**src/rtl/ldst_ctrl_seq.sv**
```systemverilog
// Hardwired T-state sequencer for fetch plus ld/ldi/st/halt, with MEM_LAT-cycle memory steps.
// Optional macro SINGLE_STEP_EN adds a step_en input that gates every state and mc advance.
module ldst_ctrl_seq #(
  parameter int unsigned    OPW     = 5,
  parameter int unsigned    MEM_LAT = 1,
  parameter logic [OPW-1:0] OP_LD   = 5'b00000,
  parameter logic [OPW-1:0] OP_LDI  = 5'b00001,
  parameter logic [OPW-1:0] OP_ST   = 5'b00010,
  parameter logic [OPW-1:0] OP_HALT = 5'b11011
) (
  input  logic           Clock,
  input  logic           Reset,
  input  logic           run,
  input  logic [OPW-1:0] opcode,
`ifdef SINGLE_STEP_EN
  input  logic           step_en,
`endif
  output logic           PCout,
  output logic           MARin,
  output logic           IncPC,
  output logic           PCin,
  output logic           Read,
  output logic           Write,
  output logic           MDRin,
  output logic           MDRout,
  output logic           IRin,
  output logic           Yin,
  output logic           Zin,
  output logic           Zlowout,
  output logic           Cout,
  output logic           BAout,
  output logic           Gra,
  output logic           Grb,
  output logic           Rin,
  output logic           Rout,
  output logic           alu_add,
  output logic [3:0]     step,
  output logic           done,
  output logic           illegal,
  output logic           halted
);

  typedef enum logic [3:0] {
    S_IDLE = 4'd0, S_T0 = 4'd1, S_T1 = 4'd2, S_T2 = 4'd3, S_T3 = 4'd4,
    S_T4 = 4'd5, S_T5 = 4'd6, S_T6 = 4'd7, S_T7 = 4'd8, S_HALT = 4'd15
  } state_e;

  localparam logic [3:0] LAT_M1 = 4'(MEM_LAT - 1);

  state_e         state_q, state_d, tgt_s;
  logic [3:0]     mc_q, mc_d;
  logic [OPW-1:0] op_q, op_d;
  logic           go_s, mem_step_s, mc_last_s, adv_s, op_legal_s;

`ifdef SINGLE_STEP_EN
  assign go_s = step_en;
`else
  assign go_s = 1'b1;
`endif

  assign mem_step_s = (state_q == S_T1) ||
                      ((state_q == S_T6) && (op_q == OP_LD)) ||
                      ((state_q == S_T7) && (op_q == OP_ST));
  assign mc_last_s  = (mc_q == LAT_M1);
  assign adv_s      = go_s && (!mem_step_s || mc_last_s);
  assign op_legal_s = (opcode == OP_LD) || (opcode == OP_LDI) || (opcode == OP_ST);

  // Next-state, memory-step counter and latched-opcode logic.
  always_comb begin
    tgt_s = S_IDLE;
    case (state_q)
      S_IDLE:  tgt_s = run ? S_T0 : S_IDLE;
      S_T0:    tgt_s = S_T1;
      S_T1:    tgt_s = S_T2;
      S_T2:    tgt_s = S_T3;
      S_T3: begin
        if (op_legal_s)              tgt_s = S_T4;
        else if (opcode == OP_HALT)  tgt_s = S_HALT;
        else                         tgt_s = run ? S_T0 : S_IDLE;
      end
      S_T4:    tgt_s = S_T5;
      S_T5:    tgt_s = (op_q == OP_LDI) ? (run ? S_T0 : S_IDLE) : S_T6;
      S_T6:    tgt_s = S_T7;
      S_T7:    tgt_s = run ? S_T0 : S_IDLE;
      S_HALT:  tgt_s = S_HALT;
      default: tgt_s = S_IDLE;
    endcase

    state_d = adv_s ? tgt_s : state_q;
    mc_d    = mc_q;
    if (!go_s)      mc_d = mc_q;
    else if (adv_s) mc_d = 4'd0;
    else            mc_d = mc_q + 4'd1;
    op_d = op_q;
    if (adv_s && (state_q == S_T3) && op_legal_s) op_d = opcode;
    else                                          op_d = op_q;
  end

  // State registers with synchronous reset.
  always_ff @(posedge Clock) begin
    if (Reset) begin
      state_q <= S_IDLE;
      mc_q    <= 4'd0;
      op_q    <= '0;
    end else begin
      state_q <= state_d;
      mc_q    <= mc_d;
      op_q    <= op_d;
    end
  end

  // Strobe decode: state and op_q, except T3 which looks at the live opcode.
  always_comb begin
    {PCout, MARin, IncPC, PCin, Read, Write, MDRin, MDRout, IRin, Yin, Zin,
     Zlowout, Cout, BAout, Gra, Grb, Rin, Rout, alu_add, done, illegal} = 21'd0;
    case (state_q)
      S_T0: {PCout, MARin, IncPC, PCin} = 4'b1111;
      S_T1: {Read, MDRin} = 2'b11;
      S_T2: {MDRout, IRin} = 2'b11;
      S_T3: begin
        if (op_legal_s)                  {Grb, BAout, Yin} = 3'b111;
        else if (opcode != OP_HALT)      illegal = 1'b1;
        else                             illegal = 1'b0;
      end
      S_T4: {Cout, alu_add, Zin} = 3'b111;
      S_T5: begin
        if (op_q == OP_LDI) {Zlowout, Gra, Rin, done} = 4'b1111;
        else                {Zlowout, MARin} = 2'b11;
      end
      S_T6: begin
        if (op_q == OP_LD)      {Read, MDRin} = 2'b11;
        else if (op_q == OP_ST) {Gra, Rout, MDRin} = 3'b111;
        else                    MDRin = 1'b0;
      end
      S_T7: begin
        if (op_q == OP_LD) begin
          {MDRout, Gra, Rin, done} = 4'b1111;
        end else if (op_q == OP_ST) begin
          Write = 1'b1;
          done  = mc_last_s;
        end else begin
          done = 1'b0;
        end
      end
      default: done = 1'b0;
    endcase
  end

  assign step   = state_q;
  assign halted = (state_q == S_HALT);

endmodule

```
**config.mk**
```make
export PLATFORM = ihp-sg13g2
export DESIGN_NAME = ldst_ctrl_seq
export DESIGN_NICKNAME = d
export VERILOG_FILES = /design/src/rtl/ldst_ctrl_seq.sv
export SDC_FILE = /design/constraint.sdc
export NUM_CORES = 1
export LEC_CHECK = 0
export BUFFER_PORTS_ARGS = -buffer_cell sg13g2_buf_2
export CELL_PAD_IN_SITES_DETAIL_PLACEMENT = 1
export CELL_PAD_IN_SITES_GLOBAL_PLACEMENT = 2
export CORE_MARGIN = 22
export CORE_UTILIZATION = 25
export DETAILED_ROUTE_END_ITERATION = 8
export GPL_ROUTABILITY_DRIVEN = 0
export GPL_TIMING_DRIVEN = 0
export HOLD_SLACK_MARGIN = 0.05
export PLACE_DENSITY_LB_ADDON = 0.1
export SETUP_SLACK_MARGIN = 0.05
export SYNTH_ARGS = -nofsm -noshare
export SYNTH_HDL_FRONTEND = slang
export SYNTH_SLANG_ARGS = --single-unit
```
**constraint.sdc**
```tcl
create_clock -name Clock -period 1.1 [get_ports Clock]
set_clock_uncertainty 0.05 [all_clocks]
set_input_delay 0.055 -clock Clock [delete_from_list [all_inputs] [get_ports Clock]]
set_output_delay 0.055 -clock Clock [all_outputs]
set_load 0.05 [all_outputs]
```
After elaboration in Yosys (flattened, before gate mapping)
Index checks and enable logic that the tools add are counted.
{"block": "word_totals", "regBits": 13, "elab_cells": 66, "inputBits": 8, "out_inout_bits": 26}
{"block": "op_classes", "reduce_logical": 16, "n_addsub": 1, "n_mux": 31, "n_eq_ne": 15}
{"cell": "$pmux W4 S9", "count": 1}
{"cell": "$mux W1", "count": 20}
{"cell": "$eq A4 B3 Y1 const B", "count": 4}
{"cell": "$mux W4", "count": 3}
{"cell": "$pmux W1 S2", "count": 6}
{"cell": "$eq A5 B1 Y1 const B", "count": 2}
{"cell": "$eq A5 B2 Y1 const B", "count": 2}
{"cell": "$logic_not A5 Y1", "count": 2}
{"cell": "$eq A4 B2 Y1 const B", "count": 2}
{"cell": "$eq A4 B4 Y1 const B", "count": 2}
{"cell": "$logic_not A4 Y1", "count": 2}
{"cell": "$eq A5 B5 Y1 const B", "count": 1}
{"cell": "$logic_or A1 B1 Y1", "count": 5}
{"cell": "$ne A5 B5 Y1 const B", "count": 1}
{"cell": "$add A4 B1 Y4 const B", "count": 1}
{"cell": "$eq A4 B1 Y1 const B", "count": 1}
{"cell": "$logic_and A1 B1 Y1", "count": 4}
{"cell": "$reduce_or A2 Y1", "count": 2}
{"cell": "$pmux W1 S3", "count": 1}
{"cell": "$logic_not A1 Y1", "count": 1}

Depth between registers and ports, before layout
Gate-level depths: netlist of the first run.
{"block": "logic_depth", "ltp_word": 8, "ltp_mapped": 8, "depth_no_buf": 5}

Worst setup path after synthesis of the first run
OpenSTA, ideal clock, no wires.
{"block": "synth_timing", "path_type": "flip-flop to output port", "from": "register state_q[2] (netlist: step[2])", "to": "output done", "arrival_time_ns": 1.818, "t_required_ns": 0.995, "path_stages_with_launch": 7, "path_slack_ns": -0.823, "path_buffers": 1, "path_cell_list": "dfrbpq_1 buf_4 nand2_1 nor3_1 a22oi_1 inv_1 a21o_1"}
{"block": "synth_via", "elab_chain_len": 2, "word_cells_on_any_way": 3, "cone_classes": "eq/ne: 2; mux: 1"}
{"item": "start, declared", "line": "50", "source": "state_e state_q, state_d, tgt_s;"}
{"item": "start signal, assigned", "line": "106", "source": "state_q <= state_d;"}
{"item": "$eq A4 B4 Y1 or $eq A4 B3 Y1 (tied branches)", "line": "116", "source": "case (state_q)"}
{"item": "$pmux W1 S2 (*)", "line": "116"}
{"item": "end, declared", "line": "38", "source": "output logic done,"}
Mark *: on every way between the ends. The rest lies on a longest branch, timed or not.

Worst setup path after layout of the first run
{"block": "layout_timing", "from": "register state_q[1] (netlist: step[1])", "to": "register mc_q[3]"}
{"block": "layout_via", "elab_chain_len": 7, "word_cells_on_any_way": 10, "cone_classes": "eq/ne: 3; reduce/logical: 7"}
{"item": "$eq A4 B3 Y1", "line": "62", "source": "((state_q == S_T6) && (op_q == OP_LD)) ||"}
{"item": "$logic_and A1 B1 Y1", "line": "62"}
{"item": "$logic_or A1 B1 Y1", "line": "61", "source": "assign mem_step_s = (state_q == S_T1) ||"}
{"item": "$logic_or A1 B1 Y1 (*)", "line": "62"}
{"item": "$logic_not A1 Y1 (*)", "line": "65", "source": "assign adv_s = go_s && (!mem_step_s || mc_last_s);"}
{"item": "$logic_or A1 B1 Y1 (*)", "line": "65"}
{"item": "$reduce_or A2 Y1 (no line) (*)"}
{"item": "end signal, assigned", "line": "107", "source": "mc_q <= mc_d;"}
{"item": "end, declared", "line": "51", "source": "logic [3:0] mc_q, mc_d;"}
Marked as above.
A chain may end at the register's enable or synchronous reset.

==> results of run 1 <==
[power breakdown]
part	total, mW	switching, mW	internal (mW)
logic	0.418	0.190	0.227
clock network	0.220	0.116	0.104
registers	0.660	0.00771	0.652
[metrics by stage]
step                 util  TNS, ps  hold slack [ps]
floorplan               -    -4410              113
CTS                 0.514    -3320              143
finish              0.548    -2850              140
global route        0.548    -5080              160
detailed placement  0.351    -7380              214
global placement    0.344    -1140              204
[critical path: stages, from the launching register on]
cell and delay, ps:
dfrbpq_2 220, buf_8 80, buf_16 70, buf_1 60
nand2b_1 90, nor4_2 130, a221oi_1 70, buf_4 110
buf_16 80, buf_8 70, nor3_2 90
[final cells by class]
type,instances,share of cell area
Multi-Input combinational cell,90,0.289
Timing Repair Buffer,94,0.424
Sequential cell,13,0.183
Tie cell,13,0.0264
Inverter,7,0.0127
Buffer,10,0.0513
Clock buffer,3,0.0122
Clock inverter,1,0.00152
[what timing repair did]
item	4_1_cts	5_1_grt
endpoints found under the setup margin	35	35
endpoints found under the hold margin	5	0
setup buffers	32	22
cloned	0	0
pin swaps	22	22
resized for setup	93	20
hold buffers	3	0
[kinds of logic after synthesis]
| group | after synthesis | synth area share |
|---|---|---|
| buffers and inverters | 19 | 0.102 |
| other | 1 | 0.00427 |
| DFF | 13 | 0.375 |
| AOI/OAI and AO/OA | 22 | 0.139 |
| xor gates and xnor gates | 3 | 0.0256 |
| and+or+nand+nor | 65 | 0.355 |
[cells in the final DEF (no fill, tap or decap), drive strengths merged]
| cell type | Yosys | routed |
|---|---|---|
| a21o | 5 | 5 |
| a21oi | 5 | 5 |
| a221oi | 2 | 2 |
| a22oi | 4 | 4 |
| and2 | 9 | 9 |
| and3 | 2 | 2 |
| and4 | 1 | 1 |
| buf | 12 | 104 |
| dfrbpq | 13 | 13 |
| dlygate4sd3 | 0 | 3 |
| inv | 7 | 8 |
| nand2 | 11 | 11 |
| nand2b | 4 | 4 |
| nand3 | 5 | 5 |
| nand4 | 1 | 1 |
| nor2 | 10 | 10 |
| nor2b | 7 | 7 |
| nor3 | 9 | 9 |
| nor4 | 4 | 4 |
| o21ai | 6 | 6 |
| or2 | 1 | 1 |
| or4 | 1 | 1 |
| tiehi | 1 | 13 |
| xnor2 | 1 | 1 |
| xor2 | 2 | 2 |
[per-layer routing]
| metal | share of wire | global-route usage | vias to the layer above |
|---|---|---|---|
| Metal3 | 0.38 | 0.0651 | 6 |
| Metal5 | 0 | 0 | - |
| Metal4 | 0.0043 | 0 | 0 |
| Metal1 | - | - | 626 |
| Metal2 | 0.62 | 0.126 | 539 |
[flip-flops by register name, summed over array words and instances, names as in the netlist]
register and count:
step 4, mc_q 4, op_q 5
[worst paths after layout]
kind | start | end | slack [ps]
worst max-delay path | step[1] | mc_q[3] | -140
worst min-delay path | run | step[0] | 140
worst max register to register | step[1] | mc_q[3] | -140
worst min register to register | mc_q[0] | mc_q[0] | 240
==> results.toml, run 1 <==
[finish]
nets = 240
final-seq-area_sq_um = 655
fillCellCount = 444
n_antenna_cell = 0
postLayoutCellArea_sq_um = 3570
layout-drive-gt1-share = 0.498
syn_to_final_growth_pct = 110
multiInputGateArea_sq_um = 1030
fin_cells = 231

[synth]
synth_ff_type = "dfrbpq_1"
netlist_area_sq_um = 1700
synth_seq_cells = 13
yosysMostFrequentCell = "dfrbpq_1"
synthCells = 123
synth.avg_cell_area_sq_um = 13.8
ys_seq_area_frac = 0.375
synth_top_area_share = 0.375
yosysTopAreaCell = "dfrbpq_1"
synthDistinctLibCells = 28
synth_area_leaders = "dfrbpq_1 38%, and2_1 4.8%, nor3_1 4.8%"
yosys_warnings = 1
synthTopCellsByCount = "13 x dfrbpq_1, 11 x nand2_1, 10 x nor2_1"

[die]
core_sq_um = 6520
die_w_microns = 126
die_height_microns = 126
die_area_sq_um = 16000
tap_cells = 0
initial_core_util = 0.261
io_pins = 34
rows = 21

[grt]
grt_pass1_vias = 1211
grt.overflow.total = 0
grt_usage = 0.0459
grt_max_degree = 9
grt_pass1_wl_microns = 8080
antenna_found_initial = 0

[timing]
finalMaxSlewViolations = 0
period_needed_ps = 1240
drv_fanout = 0
timing.fmax_mhz = 804
finalSetupViolCount = 33
maxSlewHeadroom = 0.905
fin_ws_ps = -144
hold_violations = 0
min_period_over_period = 1.13
worstMarginPinSlew_ps = 238
rsz0062_at_grt = "true"

[run_status]
violations = "negative setup slack"
outcome = "complete, but fails checks"

[detailed_routing]
wl_per_cell_microns = 24.0
ant_nets = 0
drt-metal2-wl_microns = 3440
vias = 1171
vias_per_cell = 5.07
routed_wirelength_microns = 5560
dr_wl_metal3_microns = 2090
metal4_length_microns = 24
drc = 0
drt-initial-drc-count = 47
drt_pass1_iterations = 4

[worst_setup_path]
critPathKind = "register to register"
cp_max_fo = 8
end_kind = "register"
worst_ep_arrival_time_ps = 1250
start_kind = "register"
required_ps = 1100
reg2regPathDepth = 10

[clock_tree]
cts_made_buffers = 3
cts_tree = "built"
htreeDepth = 1
clock_path_buffers = 2
clk_pin_slew_ps = 50
cts_sinks = 13
clockRootBuffer = "buf_4"
clock_latency_ps = 180

[placement]
preCtsSetupSlack_ps = -451
place_hpwl_microns = 3760
dpl_cell_area_sq_um = 2280
port_buffers = 33
place_inst = 174

[worst_hold_path]
hold_path_depth = 4
worstHoldPathType = "input pin to register"

[power]
peakVddDrop_uv = 3940
p_per_area_nw_per_um2 = 363
total_power_mw = 1.30
leakagePower_nw = 204

[job]
cap_violations = 0
(Power assumes the default switching activity.)
==> inputs of run 2 (changes only) <==
--- a/config.mk
+++ b/config.mk
@@ -14,7 +14,7 @@
 export GPL_ROUTABILITY_DRIVEN = 0
 export GPL_TIMING_DRIVEN = 0
 export HOLD_SLACK_MARGIN = 0.05
-export PLACE_DENSITY_LB_ADDON = 0.1
+export PLACE_DENSITY = 0.76
 export SETUP_SLACK_MARGIN = 0.05
 export SYNTH_ARGS = -nofsm -noshare
 export SYNTH_HDL_FRONTEND = slang
==> results.toml, run 2 (synthesis results as in run 1) <==
[timing]
hold_violations = 0
min_period_over_period = 1.16
period_needed_ps = 1280
hold_ws_ps = 151
finalSetupViolCount = 32
finalMaxSlewViolations = 0
maxSlewHeadroom = 0.903
drv_fanout = 0
rsz0062_at_grt = "true"
timing.fmax_mhz = 781
fin_ws_ps = -180
worstMarginPinSlew_ps = 243

[clock_tree]
clk_pin_slew_ps = 60
clock_path_buffers = 2
cts_tree = "built"
clock_latency_ps = 180
htreeDepth = 1
clockRootBuffer = "buf_4"
cts_made_buffers = 3
cts_sinks = 13

[finish]
layout_common_cells = "34 x buf_1, 33 x buf_8, 24 x buf_2, 13 x tiehi"
nets = 239
layout-drive-gt1-share = 0.500
utilization = 0.535
final_common_cell = "buf_1"
n_antenna_cell = 0
regMostFlops = "op_q"
fin_cells = 230
syn_to_final_growth_pct = 105
postLayoutCellArea_sq_um = 3480
largest_reg_flops = 5

[worst_setup_path]
crit_start = "op_q[2]"
cpMostUsedCell = "buf_8"
timing.rr.end = "mc_q[1]"
critPathKind = "register to register"
crit_path_cell_trace = "nor4_2 -> and4_1 -> buf_8 -> a221oi_1 -> buf_4 -> buf_8 -> buf_8 -> nor3_2"
reg2regPathDepth = 8
r2r-start = "op_q[2]"
r2r_setup_slack_ps = -180
required_ps = 1090
start_kind = "register"
cp_max_fo = 6
worst_ep_arrival_time_ps = 1270
endpoint = "mc_q[1]"
slowest_stage = "dfrbpq_2"
end_kind = "register"
cpPeakStageDelay_ps = 210

[die]
core_sq_um = 6520
die_height_microns = 126
rows = 21
die_area_sq_um = 16000
initial_core_util = 0.261
tap_cells = 0
die_w_microns = 126
io_pins = 34

[grt]
grt_usage = 0.0483
antenna_found_initial = 0
grt_pass1_vias = 1283
grt_pass1_wl_microns = 8570
grt_max_degree = 9
grt.overflow.total = 0

[placement]
port_buffers = 33
dpl_cell_area_sq_um = 2280
place_hpwl_microns = 3790
preCtsSetupSlack_ps = -454
place_inst = 174

[detailed_routing]
ant_nets = 0
drc = 0
drt_pass1_iterations = 4
drt-initial-drc-count = 74
vias_per_cell = 5.39
vias = 1239
routed_wirelength_microns = 6060
wl_per_cell_microns = 26.3

[job]
cap_violations = 0

[power]
leakagePower_nw = 208
p_per_area_nw_per_um2 = 377
peakVddDrop_uv = 4740

[run_status]
outcome = "complete, but fails checks"
violations = "negative setup slack"

[worst_hold_path]
hold_path_depth = 4
worstHoldPathType = "input pin to register"
==> run 2: cell types whose count changed in the layout (fill, tap and decap cells not counted), sizes merged <==
cell	delta
buf	-1
==> run 2: worst min-delay path by stage <==
stage	startpoint	to	slack, ps
detailed placement	opcode[1]	op_q[1]	220
global placement	opcode[1]	op_q[1]	200
floorplan	opcode[0]	op_q[0]	110
finish	opcode[2]	step[1]	150
global route	opcode[2]	step[1]	180
CTS	run	step[0]	130
==> run 2: power breakdown <==
part / internal, mW / total [mW] / switching, mW
clock network: 0.104 / 0.223 / 0.119
logic: 0.232 / 0.433 / 0.202
registers: 0.651 / 0.657 / 0.00613
total: 0.987 / 1.31 / 0.327
==> run 2: routing by layer <==
| metal | up-vias | wire length [microns] | global-route usage |
|---|---|---|---|
| Metal5 | - | 0 | 0 |
| Metal4 | 0 | 63 | 0.000890 |
| Metal3 | 16 | 2320 | 0.0671 |
| Metal2 | 597 | 3670 | 0.134 |
| Metal1 | 626 | - | - |
==> run 2: area by class of cell <==
type / count / area, sq um
tie: 13 / 94.3
clock inverter: 1 / 5.44
multi-input combinational: 90 / 1040
sequential: 13 / 650
timing repair buffer: 92 / 1400
inverter: 7 / 45.4
fill: 436 / 3030
clock buffer: 3 / 43.5
buffer: 11 / 207
==> run 2: repair_timing <==
action	CTS	global route
setup buffers	33	19
gates resized for setup	80	28
hold buffers	3	0
pin swaps	21	20
setup endpoints to repair	35	35
hold endpoints to repair	5	0
==> run 2: critical path, delay by kind of cell (launching register included) <==
| kind | cells | cell delay (ps) |
|---|---|---|
| buffers and inverters | 4 | 330 |
| AO/OA/AOI/OAI | 1 | 80 |
| AND/OR/NAND/NOR | 3 | 460 |
| flip-flops | 1 | 210 |
==> run 2: through the flow <==
step,power [mW],setup TNS (ps)
after floorplan,0.851,-4410
after global placement,0.912,-1090
after detailed placement,0.920,-8120
after CTS,1.27,-2870
after global routing,1.35,-5100
final,1.31,-3410
==> inputs of run 3 (changes only) <==
==> config.mk (replaced) <==
export PLATFORM = ihp-sg13g2
export DESIGN_NAME = ldst_ctrl_seq
export DESIGN_NICKNAME = d
export VERILOG_FILES = /design/src/rtl/ldst_ctrl_seq.sv
export SDC_FILE = /design/constraint.sdc
export NUM_CORES = 1
export LEC_CHECK = 0
export CELL_PAD_IN_SITES_DETAIL_PLACEMENT = 1
export CELL_PAD_IN_SITES_GLOBAL_PLACEMENT = 1
export CORE_MARGIN = 22
export CORE_UTILIZATION = 25
export DETAILED_ROUTE_END_ITERATION = 8
export DONT_BUFFER_PORTS = 1
export GPL_ROUTABILITY_DRIVEN = 0
export GPL_TIMING_DRIVEN = 0
export HOLD_SLACK_MARGIN = 0.05
export PLACE_DENSITY = 0.55
export SETUP_SLACK_MARGIN = 0.05
export SYNTH_ARGS = -nofsm -noshare
export SYNTH_HDL_FRONTEND = slang
export SYNTH_SLANG_ARGS = --single-unit
==> results.toml, run 3 (synthesis results as in run 1) <==
[finish]
fillCellCount = 473
layout-drive-gt1-share = 0.380
regMostFlops = "op_q"
multiInputGateArea_sq_um = 996
fin_cells = 166
n_antenna_cell = 0
final-seq-area_sq_um = 644
nets = 175
largest_reg_flops = 5
final_common_cell = "buf_8"
utilization = 0.383
layout_common_cells = "15 x buf_8, 13 x tiehi, 12 x buf_1, 9 x and2_1, 9 x dfrbpq_1"
syn_to_final_growth_pct = 47.1

[grt]
grt_pass1_wl_microns = 7140
grt_max_degree = 10
grt_usage = 0.0410
grt_pass1_vias = 1038
metal3_usage = 0.0601
antenna_found_initial = 0
grt.overflow.total = 0
grt_use_metal4 = 0.00119
metal2_usage = 0.109
busiest_layer = "Metal2"

[timing]
fin_ws_ps = -738
rsz0062_at_grt = "true"
maxSlewHeadroom = 0.675
hold_violations = 0
period_needed_ps = 1840
min_period_over_period = 1.67
finalMaxSlewViolations = 0
hold_ws_ps = 57.2
worstMarginPinSlew_ps = 815
timing.fmax_mhz = 544
drv_fanout = 0
finalSetupViolCount = 35

[worst_setup_path]
path_delay_family = "buffers and inverters"
cpPeakStageDelay_ps = 370
slowest_stage = "nor3_2"
end_kind = "output pin"
cpMostUsedCell = "buf_8"
cp_num_buf_inv = 6
worst_ep_arrival_time_ps = 1730
cp_max_fo = 3
crit_path_cell_trace = "buf_8 -> buf_1 -> buf_8 -> buf_8 -> nand2_2 -> nor3_2 -> a22oi_1 -> buf_2 -> inv_8 -> a21o_2"
critPathKind = "register to output pin"
required_ps = 1000
start_kind = "register"

[clock_tree]
clock_latency_ps = 180
cts_sinks = 13
clock_path_buffers = 2
cts_tree = "built"
clk_pin_slew_ps = 50
cts_made_buffers = 3
htreeDepth = 1
clockRootBuffer = "buf_4"

[die]
die_area_sq_um = 16000
initial_core_util = 0.261
core_sq_um = 6520
die_w_microns = 126
rows = 21
tap_cells = 0
io_pins = 34
die_height_microns = 126

[placement]
port_buffers = 0
place_inst = 140
preCtsSetupSlack_ps = -787
place_hpwl_microns = 3450

[detailed_routing]
drc = 0
routed_wirelength_microns = 5020
vias = 979
wl_per_cell_microns = 30.2
ant_nets = 0
drt_pass1_iterations = 4
vias_per_cell = 5.90
drt-initial-drc-count = 47

[run_status]
violations = "negative setup slack"
outcome = "complete, but fails checks"

[job]
cap_violations = 0

[power]
peakVddDrop_uv = 6260
p_per_area_nw_per_um2 = 469
leakagePower_nw = 255

[worst_hold_path]
worstHoldPathType = "input pin to register"
==> run 3: per-layer routing <==
metal   up-vias  wire, microns
Metal5        -              0
Metal4        0            103
Metal3       17           2010
Metal2      460           2900
Metal1      502              -
==> run 3: repair_timing <==
item | 4_1_cts | 5_1_grt
hold buffers | 3 | 0
gates cloned | 0 | 0
resized for setup | 39 | 12
setup endpoints to repair | 35 | 35
pin swaps | 10 | 10
endpoints found under the hold margin | 5 | 0
setup buffers | 19 | 4
==> run 3: worst min-delay path: cells and delay by family <==
family / cells / cell delay, ps
simple gates: 1 / 40
compound gates: 2 / 160
==> run 3: area by class of cell <==
cell class	instances	share of cell area
buffer	12	0.104
inverter	7	0.0261
clock inverter	1	0.00218
multi-input combinational	90	0.399
timing repair buffer	27	0.156
clock buffer	3	0.0174
sequential	13	0.258
tie	13	0.0378
==> run 3: power breakdown <==
| group | switching [mW] | total, mW | internal (mW) |
|---|---|---|---|
| Clock | 0.110 | 0.213 | 0.104 |
| Combinational | 0.155 | 0.283 | 0.128 |
| Sequential | 0.0225 | 0.674 | 0.652 |
| Total | 0.287 | 1.17 | 0.884 |
==> run 3: final timing paths <==
kind              from  slack [ps]       to  cells past startpoint
max            step[2]        -740     done                     10
min          opcode[2]          60  step[3]                      3
max reg2reg    step[1]        -630  op_q[0]                      7
min reg2reg    op_q[2]         260  op_q[2]                      1
==> run 3: per-stage QoR <==
stage / power, mW / setup TNS [ps] / cell area (sq um)
3_5_place_dp: 0.882 / -15220 / 1980
5_1_grt: 1.21 / -18890 / 2500
3_3_place_gp: 0.877 / -8100 / 1940
4_1_cts: 1.14 / -16460 / 2460
2_1_floorplan: 0.851 / -4410 / 1940
6_report: 1.17 / -15620 / 2500
